**src/rtl/rc4_prga_decrypt.sv**
```systemverilog
// rc4_prga_decrypt: RC4 keystream generation over a pre-scheduled S-box, XOR-decrypting MSG_LEN ROM bytes into a message RAM.
module rc4_prga_decrypt #(
  parameter int MSG_LEN = 32
) (
  input  logic       clk,
  input  logic       reset,
  input  logic       start,
  output logic       finish,
  output logic [7:0] s_address,
  input  logic [7:0] s_q,
  output logic [7:0] s_data,
  output logic       s_wren,
  output logic [4:0] rom_address,
  input  logic [7:0] rom_q,
  output logic [4:0] d_address,
  output logic [7:0] d_data,
  output logic       d_wren
);
  typedef enum logic [3:0] {
    IDLE, INC_I, RD_SI, CAP_SI, RD_SJ, CAP_SJ, WR_SI, WR_SJ, RD_F, CAP_F, WR_D, DONE
  } state_t;
  localparam logic [4:0] LAST = 5'(MSG_LEN - 1);
  state_t     r_state, w_next;
  logic [7:0] r_i, r_j, r_si, r_sj, r_f, w_sum;
  logic [4:0] r_k;
  logic       w_run;
  assign w_sum = r_si + r_sj;
  assign w_run = !reset;
  always_comb begin
    w_next = (r_state == IDLE)  ? (start ? INC_I : IDLE) :
             (r_state == WR_D)  ? ((r_k == LAST) ? DONE : INC_I) :
             (r_state == DONE)  ? (start ? DONE : IDLE) :
             state_t'(r_state + 4'd1);
  end
  always_ff @(posedge clk) begin
    if (reset) begin
      r_state <= IDLE;
      r_i     <= '0;
      r_j     <= '0;
      r_k     <= '0;
      r_si    <= '0;
      r_sj    <= '0;
      r_f     <= '0;
    end else begin
      r_state <= w_next;
      case (r_state)
        IDLE: if (start) begin
          r_i <= '0;
          r_j <= '0;
          r_k <= '0;
        end
        INC_I:  r_i <= r_i + 8'd1;
        CAP_SI: begin
          r_si <= s_q;
          r_j  <= r_j + s_q;
        end
        CAP_SJ: r_sj <= s_q;
        CAP_F:  r_f <= s_q;
        WR_D:   if (r_k != LAST) r_k <= r_k + 5'd1;
        default: ;
      endcase
    end
  end
  // Outputs are decoded from state and forced low during reset so no write can land in the reset clock.
  assign finish      = w_run && (r_state == DONE);
  assign s_wren      = w_run && (r_state == WR_SI || r_state == WR_SJ);
  assign s_address   = !w_run ? '0 :
                       (r_state == RD_SI || r_state == WR_SI) ? r_i :
                       (r_state == RD_SJ || r_state == WR_SJ) ? r_j :
                       (r_state == RD_F) ? w_sum : '0;
  assign s_data      = !w_run ? '0 : (r_state == WR_SI) ? r_sj : (r_state == WR_SJ) ? r_si : '0;
  assign rom_address = (w_run && (r_state == RD_F || r_state == CAP_F || r_state == WR_D)) ? r_k : '0;
  assign d_wren      = w_run && (r_state == WR_D);
  assign d_address   = d_wren ? r_k : '0;
  assign d_data      = d_wren ? (r_f ^ rom_q) : '0;
endmodule

```
**config.mk**
```make
export PLATFORM = asap7
export DESIGN_NAME = rc4_prga_decrypt
export DESIGN_NICKNAME = d
export VERILOG_FILES = /design/src/rtl/rc4_prga_decrypt.sv
export SDC_FILE = /design/constraint.sdc
export NUM_CORES = 1
export LEC_CHECK = 0
export BUFFER_PORTS_ARGS = -buffer_cell BUFx4_ASAP7_75t_R
export CORE_ASPECT_RATIO = 0.5
export CORE_MARGIN = 2
export CORE_UTILIZATION = 50
export CORNER = BC
export DETAILED_ROUTE_END_ITERATION = 8
export PLACE_DENSITY = 0.69
export SLEW_MARGIN = 5
export SYNTH_ARGS = -nofsm -noshare
export SYNTH_HDL_FRONTEND = slang
export SYNTH_SLANG_ARGS = --single-unit
export TNS_END_PERCENT = 1
```
**constraint.sdc**
```tcl
# times in ps, capacitances in fF
create_clock -name clk -period 240 [get_ports clk]
set_input_delay 12 -clock clk [delete_from_list [all_inputs] [get_ports clk]]
set_output_delay 12 -clock clk [all_outputs]
set_load 1 [all_outputs]
```
==> results.ini, run 1 <==
[sta]
finalHoldViolCount = 0
max_freq_mhz = 3420
tns_ps = -145
worst_pin_slew_ps = 91.7
fin_skew_ps = 3.52
slew_violations = 0
period_needed_ps = 293
layout_setup_ws_ps = -52.8
finalSetupViolations = 9
slew_headroom_pct = 71.4
rsz0062_at_grt = true
period_share_pct = 122

[synth]
syn_nets = 423
yosysMostFrequentCell = DFFHQNx1
synth_cell_types = 35
synthFlopType = DFFHQNx1
syn_area_um2 = 49.9
synthCells = 401
syn_area_per_cell_um2 = 0.124
synth_top_area_cell = DFFHQNx1
synth_top_area_share_pct = 28.6
synth-seq-cells = 49
async_flop_share_pct = 0
yosys_warnings = 1
synth_common_cells = 49 x DFFHQNx1, 42 x NAND2x1, 35 x NOR2x1, 33 x INVx1, 28 x OA211x2
synth_area_leaders = DFFHQNx1 29%, NAND2x1 7.4%, OA211x2 6.5%, NOR2x1 6.1%, XOR2x2 5.1%
seq_area_frac_synth_pct = 28.6

[critical_path]
cp_max_fo = 2
start_kind = flip-flop
r2r_start = r_j[0]
cp-end-kind = output pin
startpoint = r_si[0]
reg2reg_depth = 10
r2r-end = r_j[6]
reg2reg_setup_slack_ps = 17
arrival_ps = 281
critical_path_class = flip-flop to output pin
required_ps = 228

[worst_hold_path]
hp-class = primary input to flip-flop
holdPathStages = 4
hold_end = r_j[2]
min_from = reset

[clocking]
cts_tree = done
cts-root-buf = BUFx4
clk_latency_ps = 45
clockBufferDepth = 2
clk_pin_slew_ps = 20
htreeDepth = 2
cts_made_buffers = 5
cts_sinks = 49

[status]
violations = negative setup slack
status = complete, but fails checks

[grt]
gr-total-overflow = 0
grt_max_degree = 25
grtUsageTotal_pct = 6.56
grt_pass1_wl_um = 1720
grt_pass1_vias = 3485

[routing]
dr.pass1.iters = 4
via_per_inst = 7.39
vias = 3844
detail_route.wirelength_um = 1090
wl_per_cell_um = 2.09
drtAntennaViolNets = 0
drt_iter0_markers = 116
drcViolationCount = 0

[placement]
hpwl_um = 848
dp.cells = 498
place.gp.congestion = 0.554
place_ws_ps = -10.8
post_dp_cell_area_um2 = 56.5
io_buffers = 55

[die]
die-area_um2 = 201
initial_core_util_pct = 52.6
core_um2 = 94.8
fp.dieH_um = 11.1
fp-row-count = 25
io_pins = 56
die_w_um = 18.1

[pwr]
leakage_uw = 0.0427
power_density_nw_per_um2 = 9350
ir_drop_v = 0.00304

[layout]
syn2layout_area_growth_pct = 18.2
diodes = 0
drive_above_1_share_pct = 48.5
nFillCells = 493
design_area_um2 = 59.0
final-instance-count-excl-fill = 520
nets = 491
utilization_pct = 62.2

[flow_run]
maxCapViolCount = 0

==> critical path, cell delays in order (launching register included) <==
cell	delay (ps)
DFFHQNx1	40
OR2x2	21
INVx2	7
FAx1	16
MAJx2	24
MAJx2	21
MAJx2	21
MAJx2	21
XNOR2x1	16
OA21x2	19
AOI211x1	12
BUFx4f	17
==> per-layer routing <==
layer	share of wire [%]	global-route usage (%)	routed length (um)
M3	47	12.6	506
M5	3.2	1.61	35
M7	0	0	0
M4	9.8	1.78	107
M2	40	15.8	437
M6	0	0	0
==> stage by stage <==
step	hold slack [ps]	power [uW]
final	6.10	551
after global routing	4.68	565
after CTS	4.58	552
after detailed placement	30.4	394
after global placement	29.9	393
after floorplan	23.1	374
==> flip-flops by register name, indices dropped and copies added, names as in the netlist <==
| register | flops |
|---|---|
| r_k | 5 |
| r_si | 8 |
| r_j | 8 |
| r_f | 8 |
| r_state | 4 |
| r_sj | 8 |
| r_i | 8 |
==> what timing repair did <==
item	4_1_cts	5_1_grt
resized for setup	9	21
hold buffers	12	0
setup buffers	2	0
pin swaps	7	7
gates cloned	0	0
setup endpoints to repair	29	25
endpoints found under the hold margin	28	0
==> power by group <==
| group | leakage [uW] | switching [uW] | internal (uW) | total (uW) |
|---|---|---|---|---|
| sequential | 0.00826 | 2.82 | 308 | 311 |
| clock | 0.000511 | 98.4 | 66.3 | 165 |
| combinational | 0.0339 | 38.8 | 36.7 | 75.5 |
==> worst max-delay path by stage <==
stage                         to  slack [ps]
finish              s_address[6]         -53
global route        s_address[6]         -62
CTS                 s_address[6]         -53
detailed placement  s_address[6]         -11
global placement    s_address[6]          -6
floorplan           s_address[6]           4
==> cells by family (layout without fill, tap and decap cells) <==
family | after synthesis | count (layout) | synth area share (%)
AO/OA/AOI/OAI | 105 | 105 | 25.4
XOR/XNOR | 27 | 27 | 8.71
adder cells (fa/ha/maj) | 13 | 13 | 3.86
buffers and inverters | 67 | 136 | 8.33
flip-flops | 49 | 49 | 28.6
AND/OR/NAND/NOR | 140 | 140 | 25.1
==> layout make-up <==
| cell class | count | area (um^2) | area share, % |
|---|---|---|---|
| Clock buffer | 8 | 0.729 | 1.24 |
| Tap cell | 50 | 1.46 | 2.47 |
| Sequential cell | 49 | 14.3 | 24.3 |
| Multi-Input combinational cell | 285 | 31.6 | 53.6 |
| Inverter | 34 | 1.52 | 2.57 |
| Timing Repair Buffer | 94 | 9.30 | 15.8 |
==> cells in the final DEF, fill, tap and decap left out, types with 2 or more instances in the layout <==
master and instances:
BUFx6f 8, AO21x1 12, INVx2 2, FAx1 3
XNOR2x2 10, DFFHQNx1 45, BUFx4 51, AO221x1 4
AND3x1 6, AOI21x1 14, DFFHQNx2 4, MAJx2 10
OA222x2 5, OAI21x1 5, AO22x1 2, OA21x2 20
AND4x1 2, BUFx2 15, OR3x1 17, OR4x1 8
INVx1 32, NOR2x1 35, AOI211x1 4, NAND2x1 41
BUFx3 24, OA211x2 28, BUFx4f 4, AND2x2 14
XOR2x2 16, OR3x2 2, OR2x2 10, OAI22x1 8
Note: power is estimated with default switching activity, not from simulation.
==> inputs of run 2 (changes only) <==
Clock period 240 ps to 330 ps, I/O delays scaled along.
==> run 2 against run 1 <==
  * The flow now finishes without violations
  * Largest cell class unchanged
  * Non-clock buffer count decreased by 31
  * Combinational power fell by 35%
  * Global-route usage fell by 0.18 points
  * Via count decreased by 3.9%
  * Largest power group unchanged
  * Critical path type unchanged
==> results.ini, run 2 (same netlist as run 1, synthesis figures left out) <==
[placement]
place_ws_ps = 59.3
io_buffers = 55
place.gp.congestion = 0.536
dp.cells = 475
hpwl_um = 814

[critical_path]
start_kind = flip-flop
required_ps = 314
critical_path_class = flip-flop to output pin
r2r_start = r_state[1]
arrival_ps = 302
cp-end-kind = output pin
startpoint = r_si[0]
cp_max_fo = 4

[routing]
drtAntennaViolNets = 0
via_per_inst = 7.55
drcViolationCount = 0
dr.pass1.iters = 4
drt_iter0_markers = 110
detail_route.wirelength_um = 1070
vias = 3693
wl_per_cell_um = 2.18

[worst_hold_path]
hp-class = primary input to flip-flop
min_from = s_q[4]

[layout]
syn2layout_area_growth_pct = 11.6
diodes = 0
layout_common_cells = 60 x BUFx4, 49 x DFFHQNx1, 42 x NAND2x1
drive_above_1_share_pct = 42.8
final_common_cell = BUFx4
nets = 460
final-instance-count-excl-fill = 489

[grt]
grt_max_degree = 32
grt_pass1_wl_um = 1670
grtUsageTotal_pct = 6.38
grt_pass1_vias = 3289
gr-total-overflow = 0

[die]
fp-row-count = 25
fp.dieH_um = 11.1
die-area_um2 = 201
io_pins = 56
initial_core_util_pct = 52.6
core_um2 = 94.8
die_w_um = 18.1

[pwr]
ir_drop_v = 0.00234
power_density_nw_per_um2 = 7130
leakage_uw = 0.0373

[sta]
period_needed_ps = 319
hold_ws_ps = 0.979
fin_skew_ps = 2.63
slew_headroom_pct = 63.2
finalSetupViolations = 0
rsz0062_at_grt = false
tns_ps = 0
max_freq_mhz = 3140
layout_setup_ws_ps = 11.4
worst_pin_slew_ps = 118
period_share_pct = 96.6
slew_violations = 0
finalHoldViolCount = 0

[clocking]
clk_latency_ps = 44
cts_made_buffers = 5
cts-root-buf = BUFx4
clk_pin_slew_ps = 20
cts_tree = done
cts_sinks = 49
htreeDepth = 2
clockBufferDepth = 2

[status]
status = finished clean

[flow_run]
maxCapViolCount = 0

==> run 2: cell types whose count changed in the layout (fill, tap and decap cells not counted), sizes merged <==
cell / previous run / this run
BUF: 102 / 71
==> run 2: path summary, 6_finish.rpt <==
path | end | slack [ps] | depth (start not counted)
setup / recovery | s_address[6] | 11 | 11
hold / removal | r_f[4] | 1 | 2
setup reg to reg | r_j[3] | 95 | 8
hold reg to reg | r_k[3] | 49 | 1
==> run 2: worst max-delay path: stages, from the launching register on <==
cell	delay (ps)
DFFHQNx1	48
OR2x2	24
INVx1	9
FAx1	20
MAJx2	25
MAJx2	22
MAJx2	21
MAJx2	21
XNOR2x1	16
OA21x2	18
AOI211x1	10
BUFx4	22
==> run 2: routing by layer <==
metal	GRT usage, %	wire [um]
M2	15.4	457
M3	12.0	494
M4	1.98	78
M5	1.55	36
M6	0	0
M7	0	0
==> run 2: cell type report <==
type / instances / area [um^2]
Clock buffer: 8 / 0.729
Fill cell: 512 / 39.1
Inverter: 34 / 1.50
Multi-Input combinational cell: 285 / 31.4
Sequential cell: 49 / 14.3
Tap cell: 50 / 1.46
Timing Repair Buffer: 63 / 6.25
==> run 2: metrics by stage <==
| step | power, uW | util [%] | area, um^2 |
|---|---|---|---|
| 6_report | 397 | 58.8 | 55.7 |
| 5_1_grt | 406 | 58.8 | 55.7 |
| 4_1_cts | 397 | 58.4 | 55.4 |
| 3_5_place_dp | 284 | 57.5 | 54.5 |
| 3_3_place_gp | 284 | 57.5 | 54.5 |
| 2_1_floorplan | 272 | - | 49.9 |
==> run 2: what timing repair did <==
action	CTS	global route
hold endpoints to repair	4	4
setup buffers	0	2
hold buffers	2	2
gates resized for setup	0	0
endpoints found under the setup margin	0	1
==> run 2: power by group <==
| group | leakage (uW) | internal (uW) | switching, uW |
|---|---|---|---|
| sequential | 0.00808 | 224 | 3.61 |
| combinational | 0.0287 | 23.4 | 25.6 |
| clock | 0.000511 | 48.2 | 71.9 |
| total | 0.0373 | 296 | 101 |
